[src/rtl/uart_transmitter.sv]
// UART transmitter: start bit, WORD_SIZE data bits LSB first, optional parity, one stop bit.
// A one-word holding register lets the next word queue so frames go out back-to-back.
module uart_transmitter #(
    parameter int unsigned WORD_SIZE   = 8,
    parameter int unsigned PULSE_WIDTH = 4,
    parameter int unsigned PARITY      = 0
) (
    input  logic                 clk,
    input  logic                 rstn,
    input  logic                 in_valid,
    input  logic [WORD_SIZE-1:0] in_data,
    output logic                 in_ready,
    output logic                 tx,
    output logic                 busy
);

    localparam int unsigned CNT_W = ($clog2(PULSE_WIDTH) > 1) ? $clog2(PULSE_WIDTH) : 1;
    localparam int unsigned BIT_W = ($clog2(WORD_SIZE) > 1) ? $clog2(WORD_SIZE) : 1;
    localparam logic [CNT_W-1:0] CNT_LAST = CNT_W'(PULSE_WIDTH - 1);
    localparam logic [BIT_W-1:0] BIT_LAST = BIT_W'(WORD_SIZE - 1);
    localparam logic PAR_SEED = (PARITY == 2);
    localparam logic HAS_PAR  = (PARITY != 0);

    typedef enum logic [2:0] {
        ST_IDLE,
        ST_START,
        ST_DATA,
        ST_PARITY,
        ST_STOP
    } state_t;

    state_t               state, state_d;
    logic                 tx_d;
    logic                 hold_full, hold_full_d;
    logic [WORD_SIZE-1:0] hold_data, hold_data_d;
    logic [WORD_SIZE-1:0] sh, sh_d;
    logic [CNT_W-1:0]     clk_cnt, clk_cnt_d;
    logic [BIT_W-1:0]     bit_cnt, bit_cnt_d;
    logic                 par, par_d;
    logic                 bit_end;
    logic                 par_nxt;
    logic                 load;

    assign in_ready = !hold_full;
    assign busy     = (state != ST_IDLE);

    // State and datapath registers
    always_ff @(posedge clk or negedge rstn) begin
        if (!rstn) begin
            state     <= ST_IDLE;
            tx        <= 1'b1;
            hold_full <= 1'b0;
            hold_data <= '0;
            sh        <= '0;
            clk_cnt   <= '0;
            bit_cnt   <= '0;
            par       <= 1'b0;
        end else begin
            state     <= state_d;
            tx        <= tx_d;
            hold_full <= hold_full_d;
            hold_data <= hold_data_d;
            sh        <= sh_d;
            clk_cnt   <= clk_cnt_d;
            bit_cnt   <= bit_cnt_d;
            par       <= par_d;
        end
    end

    // Next-state and next-output logic
    always_comb begin
        state_d     = state;
        tx_d        = tx;
        hold_full_d = hold_full;
        hold_data_d = hold_data;
        sh_d        = sh;
        clk_cnt_d   = clk_cnt;
        bit_cnt_d   = bit_cnt;
        par_d       = par;

        bit_end = (clk_cnt == CNT_LAST);
        par_nxt = par ^ sh[0];
        load    = hold_full && ((state == ST_IDLE) || ((state == ST_STOP) && bit_end));

        if (in_valid && !hold_full) begin
            hold_full_d = 1'b1;
            hold_data_d = in_data;
        end

        if (state != ST_IDLE) begin
            clk_cnt_d = bit_end ? '0 : clk_cnt + CNT_W'(1);
        end

        case (state)
            ST_IDLE: begin
                tx_d = 1'b1;
            end
            ST_START: begin
                if (bit_end) begin
                    state_d   = ST_DATA;
                    tx_d      = sh[0];
                    bit_cnt_d = '0;
                end
            end
            ST_DATA: begin
                if (bit_end) begin
                    sh_d  = sh >> 1;
                    par_d = par_nxt;
                    if (bit_cnt == BIT_LAST) begin
                        if (HAS_PAR) begin
                            state_d = ST_PARITY;
                            tx_d    = par_nxt;
                        end else begin
                            state_d = ST_STOP;
                            tx_d    = 1'b1;
                        end
                    end else begin
                        bit_cnt_d = bit_cnt + BIT_W'(1);
                        tx_d      = sh[1];
                    end
                end
            end
            ST_PARITY: begin
                if (bit_end) begin
                    state_d = ST_STOP;
                    tx_d    = 1'b1;
                end
            end
            ST_STOP: begin
                if (bit_end) begin
                    state_d = ST_IDLE;
                    tx_d    = 1'b1;
                end
            end
            default: begin
                state_d = ST_IDLE;
                tx_d    = 1'b1;
            end
        endcase

        // Load the queued word from IDLE or straight out of the stop bit
        if (load) begin
            sh_d        = hold_data;
            hold_full_d = 1'b0;
            tx_d        = 1'b0;
            state_d     = ST_START;
            clk_cnt_d   = '0;
            par_d       = PAR_SEED;
        end
    end

endmodule

[config.mk]
export PLATFORM = ihp-sg13g2
export DESIGN_NAME = uart_transmitter
export DESIGN_NICKNAME = d
export VERILOG_FILES = /design/src/rtl/uart_transmitter.sv
export SDC_FILE = /design/constraint.sdc
export NUM_CORES = 1
export LEC_CHECK = 0
export ABC_CLOCK_PERIOD_IN_PS = 950
export BUFFER_PORTS_ARGS = -buffer_cell sg13g2_buf_1
export CAP_MARGIN = 0
export CORE_MARGIN = 20
export CORE_UTILIZATION = 53
export CTS_BUF_LIST = sg13g2_buf_4
export CTS_CLUSTER_DIAMETER = 40
export DETAILED_ROUTE_END_ITERATION = 8
export GPL_ROUTABILITY_DRIVEN = 0
export PLACE_DENSITY = 0.78
export SETUP_SLACK_MARGIN = 0.4
export SLEW_MARGIN = 40
export SYNTH_ARGS = -nofsm -noshare
export SYNTH_HDL_FRONTEND = slang
export SYNTH_SLANG_ARGS = --single-unit
[constraint.sdc]
create_clock -name clk -period 0.95 [get_ports clk]
set_input_delay 0.0475 -clock clk [delete_from_list [all_inputs] [get_ports clk]]
set_output_delay 0.0475 -clock clk [all_outputs]
set_load 0.1 [all_outputs]
# After elaboration in Yosys (flattened, before gate mapping)
# Cells that the tools add are included.
totals:
  reg_bits: 26
  in_bits: 11
  output_inout_bits: 3
  wordCells: 66
classes:
  add_sub_neg: 2
  eq_ne: 16
  n_mux: 24
  n_reduce_logical: 17
ops:
  columns: ["operator", "count"]
  rows:
  - ["two-way mux 3 bit", 8]
  - ["two-way mux 8 bit", 3]
  - ["inequality test 3 bit (second input constant)", 5]
  - ["one-hot mux 3 bit (5 select lines)", 1]
  - ["nonzero test 2 bit", 5]
  - ["inequality test 2 bit (second input constant)", 4]
  - ["two-way mux 1 bit", 7]
  - ["equality test 3 x 2 -> 1 bit (second input constant)", 2]
  - ["equality test 3 bit (second input constant)", 2]
  - ["two-way mux 2 bit", 3]
  - ["one-hot mux 3 bit (2 select lines)", 1]
  - ["AND reduction 6 bit", 1]
  - ["AND reduction 4 bit", 1]
  - ["adder 3 x 1 -> 3 bit (second input constant)", 1]
  - ["equality test 3 x 1 -> 1 bit (second input constant)", 1]
  - ["logical AND 1 bit", 3]
  - ["logical NOT 3 bit", 1]
  - ["inequality test 3 x 1 -> 1 bit (second input constant)", 1]
  - ["one-hot mux 1 bit (3 select lines)", 1]
  - ["AND reduction 3 bit", 1]
  - ["nonzero test 3 bit", 1]
  - ["adder 2 x 1 -> 2 bit (second input constant)", 1]
  - ["equality test 2 bit (second input constant)", 1]
  - ["AND reduction 2 bit", 1]
  - ["other kinds (3)", 3]

# Logic depth before layout (Yosys ltp)
# Gate-level depths: netlist (run 1).
depth:
  depth_word: 6
  ltp_mapped: 6
  mapped_depth_nobuf: 5

# Worst setup path before layout (run 1)
# OpenSTA, ideal clock, no wires.
synth_path:
  kind: "reg2reg"
  startpoint: "register state[0]"
  endpoint: "register clk_cnt[0]"
  setup_ps: 117
  t_arrival_ps: 1134
  required_time_ps: 833
  path_slack_ps: -301
  stages_incl_launch_ff: 5
  path_buffers: 0
  synth_period_minus_slack_ps: 1251
  path_cell_list: "dfrbpq_1 nor2_2 nand2_1 nor2_1 a21o_1"
synth_via:
  elab_cells_between_ends: 8
  classes_between: "eq/ne (1); mux (1); reduce/logical (6)"
synth_rtl:
  columns: ["element", "line", "text"]
  rows:
  - ["start: declaration", "32", "state_t state, state_d;"]
  - ["start signal: assignment", "59", "state <= state_d;"]
  - ["nonzero test 3 bit", null, null]
  - ["via busy", "14", "output logic busy"]
  - ["nonzero test 2 bit (no source line)", null, null]
  - ["end signal: assignment", "64", "clk_cnt <= clk_cnt_d;"]
  - ["end: declaration", "37", "logic [CNT_W-1:0] clk_cnt, clk_cnt_d;"]
# The timed path passes the listed nets, and every way through them passes these cells.
# A chain may end at the register's enable or synchronous reset.

# Final worst setup path (run 1)
layout_path:
  startpoint: "register clk_cnt[0]"
  endpoint: "register sh[2]"
layout_via:
  elab_chain_cells: 6
  elab_cells_between_ends: 8
  classes_between: "eq/ne (1); mux (1); reduce/logical (6)"
layout_lines:
  columns: ["element", "line", "text"]
  rows:
  - ["equality test 2 bit *", "81", "bit_end = (clk_cnt == CNT_LAST);"]
  - ["logical AND 1 bit", "83", "load = hold_full && ((state == ST_IDLE) || ((state == ST_STOP) && bit_end));"]
  - ["logical OR 1 bit", "83", null]
  - ["logical AND 1 bit", "83", null]
  - ["nonzero test 2 bit (no source line)", null, null]
  - ["AND reduction 2 bit (no source line)", null, null]
  - ["end signal: assignment", "54", "sh <= '0;"]
  - ["end signal: assignment", "63", "sh <= sh_d;"]
  - ["end: declaration", "36", "logic [WORD_SIZE-1:0] sh, sh_d;"]
# Mark *: on every way between the ends. The rest lies on a longest branch, timed or not.

==> results.yml, run 1 <==
outcome:
  outcome: "complete, but fails checks"
  violations: "setup timing"
die:
  io_pins: 14
  fp.dieArea_sq_mm: 0.0110
  rows: 16
  die_y_um: 105
  die_w_um: 105
  coreArea_sq_mm: 0.00392
  initial_core_util: 0.573
  nWellTaps: 0
synthesis:
  synthTopCellsByArea: "dfrbpq_1 (57%), mux2_1 (17%), o21ai_1 (6.1%), a21oi_1 (3.6%), inv_1 (2.2%)"
  syn_area_sq_mm: 0.00224
  ys_ff_latch: 26
  yosysSeqAreaShare: 0.568
  synth_warnings: 1
  syn_nets: 125
  yosysTopAreaCell: "dfrbpq_1"
  syn_inst: 114
  yosysUniqueCellTypes: 21
  synth_top_area_share: 0.568
  avgSynthCellArea_sq_um: 19.7
global_route:
  grt_usage: 0.0519
  use_metal3: 0.0747
  grt_pass1_wl_um: 6190
  antenna_found_initial: 0
  grt_pass1_vias: 1022
  busiest_layer: "Metal2"
  grt_max_degree: 9
  metal4_usage: 0
  global_route.usage.metal2: 0.142
  overflow: 0
critical_path:
  rrSetupSlack_ns: -0.04
  critical-path-top-delay-family: "simple AND/OR/NAND/NOR gates"
  cp_num_buf_inv: 1
  critPathRequiredTime_ns: 1.02
  cp_cell_sequence: "nand2_2 > nand2_2 > nand3_1 > buf_4 > mux2_1 > mux2_1"
  worstPathMaxFanout: 8
  slowest_delay_ns: 0.20
  critPathLaunchType: "flip-flop"
  worstRegToRegCells: 6
  r2r-end: "sh[2]$_DFFE_PN0P_"
  crit_path_top_delay_cell: "dfrbpq_2"
  crit_type: "reg -> reg"
  critPathCaptureType: "flip-flop"
  rr_startpoint: "clk_cnt[0]$_DFFE_PN0P_"
  cp.arrival_ns: 1.06
  worst-path-stages: 6
timing:
  max_freq_mhz: 1010
  post-route-period-util: 1.04
  drv_fanout: 0
  worst_pin_slew_ns: 0.215
  finalMaxSlewViolations: 0
  hold_viol: 0
  setup_ws_ns: -0.0413
  slew_headroom: 0.914
  finalSetupViolCount: 8
  fin_hold_ws_ns: 0.0131
  setup_tns_ns: -0.174
  finalClockSkew_ns: 0.00420
  rsz0062_at_grt: "yes"
  min_period_ns: 0.991
final_layout:
  layout_common_cells: "buf_1 (29), mux2_1 (21), dfrbpq_1 (18), o21ai_1 (15), buf_2 (9)"
  drive_gt1_frac: 0.325
  area_delta_synth_final_pct: 31.2
  final_common_cell: "buf_1"
  fillers: 152
  layout.nets: 176
  antenna_cells: 0
clock_network:
  clk_transition_reported_paths_ns: 0.05
  clockBufferDepth: 2
  cts.sinks: 26
  cts_buffers: 5
  cts-hold-fix-buffers: 0
  cts_tree: "built"
  cts-root-buf: "buf_4"
  insertion_delay_ns: 0.19
  htree_levels: 2
min_path:
  hp-class: "in -> reg"
  holdPathStages: 3
  hold_end: "hold_data[7]$_DFFE_PN0P_"
  hp-start: "in_data[7]"
power:
  clkPwrFrac: 0.091
  pwr_density_cell_mw_per_mm2: 1640
  p_int_mw: 3.42
  switchingPower_mw: 1.40
  p_leak_nw: 87.7
  p_comb_frac: 0.415
  ir_drop_uv: 16100
  seqPwrFrac: 0.494
  switching_share: 0.290
detailed_routing:
  post-route-drc-count: 0
  num_vias: 1014
  drt_first_pass_iters: 4
  viasPerCell: 6.11
  drt-total-wl_um: 4170
  antenna_left: 0
  avgRoutedWirePerCell_um: 25.1
  drt-initial-drc-count: 97
placement:
  port_buffers: 13
  dpl.hpwl_um: 2610
job:
  drv_cap: 0
[synth_stat cells]
master,n
a21oi_1,9
mux2_1,21
and2_1,3
nand2b_1,4
nor2_2,1
or2_1,1
a22oi_1,2
nand2_1,5
nand3_1,4
nor2b_1,1
a21o_1,1
nand2_2,2
buf_1,1
buf_4,2
inv_1,9
nor2_1,3
buf_2,1
o21ai_1,15
nor3_1,2
nor3_2,1
dfrbpq_1,26
[worst max-delay path by stage]
stage | start | end | slack (ns)
finish | clk_cnt[0]$_DFFE_PN0P_ | sh[2]$_DFFE_PN0P_ | -0.04
global route | clk_cnt[0]$_DFFE_PN0P_ | sh[2]$_DFFE_PN0P_ | -0.11
CTS | clk_cnt[0]$_DFFE_PN0P_ | sh[6]$_DFFE_PN0P_ | 0.05
detailed placement | clk_cnt[0]$_DFFE_PN0P_ | sh[6]$_DFFE_PN0P_ | -0.01
global placement | clk_cnt[0]$_DFFE_PN0P_ | sh[1]$_DFFE_PN0P_ | 0.05
floorplan | state[1]$_DFFE_PN0P_ | clk_cnt[1]$_DFFE_PN0P_ | -0.0004
[registers in the layout (all words and copies together), names as in the netlist]
| signal | flops |
|---|---|
| state | 3 |
| hold_data | 8 |
| clk_cnt | 2 |
| hold_full | 1 |
| tx | 1 |
| bit_cnt | 3 |
| sh | 8 |
[metal layers]
| metal | up-vias | wire length, um |
|---|---|---|
| Metal5 | - | 0 |
| Metal4 | 0 | 151 |
| Metal3 | 34 | 1690 |
| Metal2 | 461 | 2330 |
| Metal1 | 519 | - |
[kinds of logic (layout without fill, tap and decap cells)]
group | Yosys count | in the layout | share of synthesized area
multiplexers | 21 | 21 | 0.170
flip-flops | 26 | 26 | 0.568
AND/OR/NAND/NOR | 27 | 27 | 0.108
buffers and inverters | 13 | 65 | 0.0420
AO/OA/AOI/OAI | 27 | 27 | 0.112
[worst min-delay path: cells and delay by family]
| kind | cells | cell delay (ns) |
|---|---|---|
| and+or+nand+nor | 1 | 0.03 |
| AOI/OAI and AO/OA | 1 | 0.04 |
| buffers and inverters | 1 | 0.06 |
[metrics by stage]
stage	std cells	utilization	worst slack [ns]	area [sq um]	total power, mW
final	166	0.751	-0.0413	2940	4.82
after global routing	166	0.751	-0.107	2940	5.03
after CTS	160	0.717	0.0461	2810	4.57
after detailed placement	140	0.633	-0.0103	2480	3.84
after global placement	140	0.633	0.0543	2480	3.78
after floorplan	114	-	-0.000420	2280	3.46
[power by group through the flow]
| stage | logic [mW] | registers, mW | clock network (mW) |
|---|---|---|---|
| floorplan | 1.13 | 2.33 | 0 |
| global placement | 1.40 | 2.38 | 0 |
| detailed placement | 1.45 | 2.39 | 0 |
| CTS | 1.76 | 2.37 | 0.442 |
| global route | 2.13 | 2.42 | 0.479 |
| finish | 2.00 | 2.38 | 0.437 |
[repair_timing]
action / 4_1_cts / 5_1_grt
setup endpoints to repair: 29 / 29
setup buffers: 12 / 6
pin swaps: 6 / 7
endpoints found under the hold margin: 0 / 0
resized for setup: 28 / 14
[area by class of cell]
class / instances / area [sq um] / area share
clock buffer: 5 / 72.6 / 0.0246
timing repair buffer: 48 / 553 / 0.188
inverter: 9 / 76.2 / 0.0259
clock inverter: 3 / 16.3 / 0.00555
multi-input combinational: 75 / 938 / 0.319
sequential: 26 / 1290 / 0.437
Note: power is estimated with default switching activity, not from simulation.
==> inputs of run 2 (changes only) <==
--- a/config.mk
+++ b/config.mk
@@ -5,7 +5,8 @@
 export SDC_FILE = /design/constraint.sdc
 export NUM_CORES = 1
 export LEC_CHECK = 0
-export ABC_CLOCK_PERIOD_IN_PS = 950
+export ABC_AREA = 1
+export ABC_CLOCK_PERIOD_IN_PS = 1100
 export BUFFER_PORTS_ARGS = -buffer_cell sg13g2_buf_1
 export CAP_MARGIN = 0
 export CORE_MARGIN = 20
@@ -14,7 +15,7 @@
 export CTS_CLUSTER_DIAMETER = 40
 export DETAILED_ROUTE_END_ITERATION = 8
 export GPL_ROUTABILITY_DRIVEN = 0
-export PLACE_DENSITY = 0.78
+export PLACE_DENSITY = 0.75
 export SETUP_SLACK_MARGIN = 0.4
 export SLEW_MARGIN = 40
 export SYNTH_ARGS = -nofsm -noshare
==> constraint.sdc (replaced) <==
create_clock -name clk -period 1.1 [get_ports clk]
set_input_delay 0.055 -clock clk [delete_from_list [all_inputs] [get_ports clk]]
set_output_delay 0.055 -clock clk [all_outputs]
set_load 0.1 [all_outputs]
==> results.yml, run 2 <==
final_layout:
  antenna_cells: 0
  layout.nets: 209
  fillers: 208
  seqCellArea_sq_mm: 0.00128
  drive_gt1_frac: 0.291
  top_regs: "hold_data (8), sh (8)"
  multiInputGateArea_sq_mm: 0.00112
  final_util: 0.686
  area_delta_synth_final_pct: 22.0
  layout_common_cells: "nand2_1 (37), nand3_1 (24), buf_1 (24), dfrbpq_1 (21), nand2_2 (19)"
  final_common_cell: "nand2_1"
clock_network:
  cts.sinks: 26
  htree_levels: 2
  clk_transition_reported_paths_ns: 0.05
  cts_buffers: 5
  insertion_delay_ns: 0.20
  clockBufferDepth: 2
  cts-root-buf: "buf_4"
  cts_tree: "built"
global_route:
  overflow: 0
  grt_usage: 0.0478
  grt_pass1_vias: 1057
  grt_max_degree: 9
  antenna_found_initial: 0
  grt_pass1_wl_um: 5930
synthesis:
  synthFlopType: "dfrbpq_1"
  syn_inst: 155
  ys_top_cells_by_count: "nand2_1 (53), dfrbpq_1 (26), nand3_1 (24), nor2_1 (12), inv_1 (9)"
  yosysSeqAreaShare: 0.521
  synthTopCellsByArea: "dfrbpq_1 (52%), nand2_1 (16%), nand3_1 (8.9%), mux2_1 (5.9%), nor2_1 (3.6%)"
  synth_top_area_share: 0.521
  yosysUniqueCellTypes: 19
  synth.most_common_cell: "nand2_1"
  syn_area_sq_mm: 0.00245
  synth_warnings: 1
  ys_ff_latch: 26
  yosysTopAreaCell: "dfrbpq_1"
  syn_nets: 166
  avgSynthCellArea_sq_um: 15.8
timing:
  finalSetupViolCount: 0
  setup_tns_ns: 0
  finalMaxSlewViolations: 0
  finalClockSkew_ns: 0.00832
  post-route-period-util: 0.862
  drv_fanout: 0
  rsz0062_at_grt: "yes"
  max_freq_mhz: 1050
  slew_headroom: 0.916
  setup_ws_ns: 0.152
  min_period_ns: 0.948
  worst_pin_slew_ns: 0.211
  hold_viol: 0
detailed_routing:
  viasPerCell: 5.64
  antenna_left: 0
  wl_metal3_um: 1710
  metal2_length_um: 2220
  post-route-drc-count: 0
  drt-initial-drc-count: 83
  dr_wl_metal4_um: 134
  num_vias: 1122
  drt_first_pass_iters: 4
  avgRoutedWirePerCell_um: 20.4
  top_layer: "Metal5"
  drt-total-wl_um: 4060
min_path:
  hp-class: "in -> reg"
  holdPathStages: 2
die:
  die_y_um: 108
  coreArea_sq_mm: 0.00435
  initial_core_util: 0.562
  nWellTaps: 0
  die_w_um: 108
  io_pins: 14
  fp.dieArea_sq_mm: 0.0116
  rows: 17
critical_path:
  critPathCaptureType: "flip-flop"
  worstRegToRegCells: 7
  worstPathMaxFanout: 7
  critPathRequiredTime_ns: 1.18
  cp.arrival_ns: 1.03
  crit_type: "reg -> reg"
  critPathLaunchType: "flip-flop"
power:
  p_leak_nw: 106
  pwr_density_cell_mw_per_mm2: 1490
  ir_drop_uv: 16300
  fin_total_pwr_mw: 4.45
placement:
  port_buffers: 13
  dpl.hpwl_um: 2780
  pre_cts_slack_ns: 0.114
outcome:
  outcome: "finished clean"
job:
  drv_cap: 0
## run 2: cell count changes in the layout (fill, tap and decap cells not counted), moves of 4 or more
cell,previous run,this run
nand2_1,2,37
nand3_1,4,24
nand2_2,5,19
mux2_1,21,8
o21ai_1,15,4
buf_1,29,24
buf_2,9,5
buf_4,7,11
inv_1,7,11
nand2b_1,4,0
nor2_1,2,6
nor2_2,2,6
## run 2: cell type report
class                      count  share of cell area
inverter                      11              0.0292
clock buffer                   5              0.0243
multi-input combinational    115               0.377
timing repair buffer          39               0.134
clock inverter                 3             0.00547
sequential                    26               0.430
## run 2: kinds of logic after synthesis
| family | Yosys count | synth area share |
|---|---|---|
| DFF | 26 | 0.521 |
| AOI/OAI and AO/OA | 9 | 0.0334 |
| and+or+nand+nor | 97 | 0.320 |
| xor gates and xnor gates | 1 | 0.00593 |
| muxes | 8 | 0.0593 |
| buffers and inverters | 14 | 0.0601 |
## run 2: what timing repair did
item                       CTS  global route
pin swaps                    9             9
hold buffers                 0             0
gates cloned                 0             0
hold endpoints to repair     0             0
setup buffers                5            10
gates resized for setup     15            23
setup endpoints to repair   29            29
## run 2: through the flow
step                      cell area (sq um)  std cells  hold WS [ns]
after detailed placement               2600        176         0.245
final                                  2980        199        0.0446
after CTS                              2790        189        0.0350
after global placement                 2600        176         0.232
after global routing                   2980        199        0.0316
after floorplan                        2510        155         0.152
## run 2: power breakdown
part / internal (mW) / switching [mW]
Combinational: 0.852 / 1.07
Clock: 0.176 / 0.200
Sequential: 1.92 / 0.232
## run 2: worst max-delay path, stage by stage (launching register included)
cell	delay [ns]
dfrbpq_2	0.23
nor3_2	0.14
nand2_2	0.14
buf_8	0.11
nand2_2	0.05
nand2_2	0.09
nand2_2	0.05
nand2_1	0.04
## run 2: layer usage
layer | global-route usage | vias up
Metal5 | 0 | -
Metal4 | 0.00215 | 2
Metal3 | 0.0748 | 32
Metal2 | 0.120 | 481
Metal1 | - | 607
## run 2: worst paths after layout
| path | from | endpoint | slack (ns) |
|---|---|---|---|
| max | state[1]$_DFFE_PN0P_ | bit_cnt[1]$_DFFE_PN0P_ | 0.15 |
| min | in_data[1] | hold_data[1]$_DFFE_PN0P_ | 0.04 |
| max reg2reg | state[1]$_DFFE_PN0P_ | bit_cnt[1]$_DFFE_PN0P_ | 0.15 |
| min reg2reg | sh[3]$_DFFE_PN0P_ | sh[3]$_DFFE_PN0P_ | 0.30 |
| max in group asynchronous | rstn | hold_data[7]$_DFFE_PN0P_ | 0.70 |
| min in group asynchronous | rstn | hold_data[2]$_DFFE_PN0P_ | 0.20 |
==> inputs of run 3 (changes only) <==
--- a/config.mk
+++ b/config.mk
@@ -6,7 +6,7 @@
 export NUM_CORES = 1
 export LEC_CHECK = 0
 export ABC_AREA = 1
-export ABC_CLOCK_PERIOD_IN_PS = 1100
+export ABC_CLOCK_PERIOD_IN_PS = 800
 export BUFFER_PORTS_ARGS = -buffer_cell sg13g2_buf_1
 export CAP_MARGIN = 0
 export CORE_MARGIN = 20
@@ -15,7 +15,7 @@
 export CTS_CLUSTER_DIAMETER = 40
 export DETAILED_ROUTE_END_ITERATION = 8
 export GPL_ROUTABILITY_DRIVEN = 0
-export PLACE_DENSITY = 0.75
+export PLACE_DENSITY = 0.78
 export SETUP_SLACK_MARGIN = 0.4
 export SLEW_MARGIN = 40
 export SYNTH_ARGS = -nofsm -noshare
==> constraint.sdc (replaced) <==
create_clock -name clk -period 0.8 [get_ports clk]
set_input_delay 0.04 -clock clk [delete_from_list [all_inputs] [get_ports clk]]
set_output_delay 0.04 -clock clk [all_outputs]
set_load 0.1 [all_outputs]
==> results.yml, run 3 (synthesized netlist as in run 2, its figures left out) <==
detailed_routing:
  drt-total-wl_um: 4750
  drt-initial-drc-count: 117
  avgRoutedWirePerCell_um: 21.4
  post-route-drc-count: 0
  num_vias: 1293
  drt_first_pass_iters: 4
  antenna_left: 0
  viasPerCell: 5.82
clock_network:
  cts.sinks: 26
  htree_levels: 2
  cts-hold-fix-buffers: 0
  cts_tree: "built"
  insertion_delay_ns: 0.19
  cts_buffers: 5
  clk_transition_reported_paths_ns: 0.05
  clockBufferDepth: 2
  cts-root-buf: "buf_4"
die:
  initial_core_util: 0.562
  die_y_um: 108
  die_w_um: 108
  rows: 17
  nWellTaps: 0
  coreArea_sq_mm: 0.00435
  io_pins: 14
  fp.dieArea_sq_mm: 0.0116
critical_path:
  critPathLaunchType: "flip-flop"
  critPathRequiredTime_ns: 0.87
  worstRegToRegCells: 8
  crit_type: "reg -> reg"
  worstPathMaxFanout: 6
  cp.arrival_ns: 1.06
  critPathCaptureType: "flip-flop"
placement:
  port_buffers: 13
  dpl.hpwl_um: 3250
  dpl.cell_count: 201
  pre_cts_slack_ns: -0.107
power:
  fin_total_pwr_mw: 6.81
  ir_drop_uv: 22700
  pwr_density_cell_mw_per_mm2: 2050
  p_leak_nw: 95.5
timing:
  finalSetupViolCount: 20
  fin_hold_ws_ns: 0.0340
  finalClockSkew_ns: 0.00858
  max_freq_mhz: 1010
  post-route-period-util: 1.24
  worst_pin_slew_ns: 0.189
  rsz0062_at_grt: "yes"
  hold_viol: 0
  slew_headroom: 0.925
  setup_tns_ns: -2.67
  setup_ws_ns: -0.192
  drv_fanout: 0
  min_period_ns: 0.992
  finalMaxSlewViolations: 0
final_layout:
  fillers: 164
  layout.nets: 233
  area_delta_synth_final_pct: 36.0
  antenna_cells: 0
  top_regs: "hold_data (8), sh (8)"
  seqCellArea_sq_mm: 0.00128
  drive_gt1_frac: 0.356
  final_cells: 222
  multiInputGateArea_sq_mm: 0.00116
  layout_common_cells: "buf_1 (38), nand2_2 (33), nand3_1 (24), nand2_1 (23), dfrbpq_1 (22)"
  final_common_cell: "buf_1"
min_path:
  holdPathStages: 2
  hp-class: "in -> reg"
global_route:
  grt_max_degree: 9
  overflow: 0
  grt_pass1_vias: 1277
  grt_usage: 0.0574
  grt_pass1_wl_um: 7380
  antenna_found_initial: 0
outcome:
  violations: "setup timing"
  outcome: "complete, but fails checks"
job:
  drv_cap: 0
[run 3: timing repair]
item | in CTS | in global routing
pin swaps | 9 | 12
resized for setup | 15 | 35
setup buffers | 8 | 6
setup endpoints to repair | 29 | 29
[run 3: final cells by class]
cell class,count,share of cell area
inverter,11,0.0267
timing repair buffer,63,0.213
clock buffer,5,0.0218
clock inverter,2,0.00327
multi-input combinational,115,0.350
sequential,26,0.385
[run 3: final timing paths]
path | slack, ns | to | from
hold / removal | 0.03 | hold_data[4]$_DFFE_PN0P_ | in_data[4]
hold reg to reg | 0.30 | sh[7]$_DFFE_PN0P_ | hold_data[7]$_DFFE_PN0P_
setup reg to reg | -0.19 | bit_cnt[2]$_DFFE_PN0P_ | hold_full$_DFFE_PN0P_
max in group asynchronous | 0.44 | clk_cnt[1]$_DFFE_PN0P_ | rstn
min in group asynchronous | 0.17 | sh[3]$_DFFE_PN0P_ | rstn
setup / recovery | -0.19 | bit_cnt[2]$_DFFE_PN0P_ | hold_full$_DFFE_PN0P_
[run 3: routing by layer]
layer | GRT usage | vias to the layer above | part of all wire | routed length, um
Metal1 | - | 660 | - | -
Metal2 | 0.151 | 574 | 0.53 | 2520
Metal3 | 0.0797 | 59 | 0.38 | 1820
Metal4 | 0.00902 | 0 | 0.085 | 406
Metal5 | 0 | - | 0 | 0
[run 3: through the flow]
step | instance area (sq um) | utilization
3_3_place_gp | 2870 | 0.660
3_5_place_dp | 2870 | 0.660
5_1_grt | 3330 | 0.765
2_1_floorplan | 2510 | -
6_report | 3330 | 0.765
4_1_cts | 3120 | 0.717
[run 3: critical path, stage by stage (launching register included)]
cell and delay [ns]:
dfrbpq_2 0.22, inv_8 0.03, nor3_2 0.12, nand2_2 0.15, buf_8 0.12, nand2_2 0.05, nand2_2 0.08, nand2_1 0.05
nand2_1 0.05
[run 3: where the power goes]
group          internal (mW)  total (mW)  switching (mW)
combinational           1.62        3.38            1.76
sequential              2.64        2.92           0.280
clock                  0.239       0.508           0.269
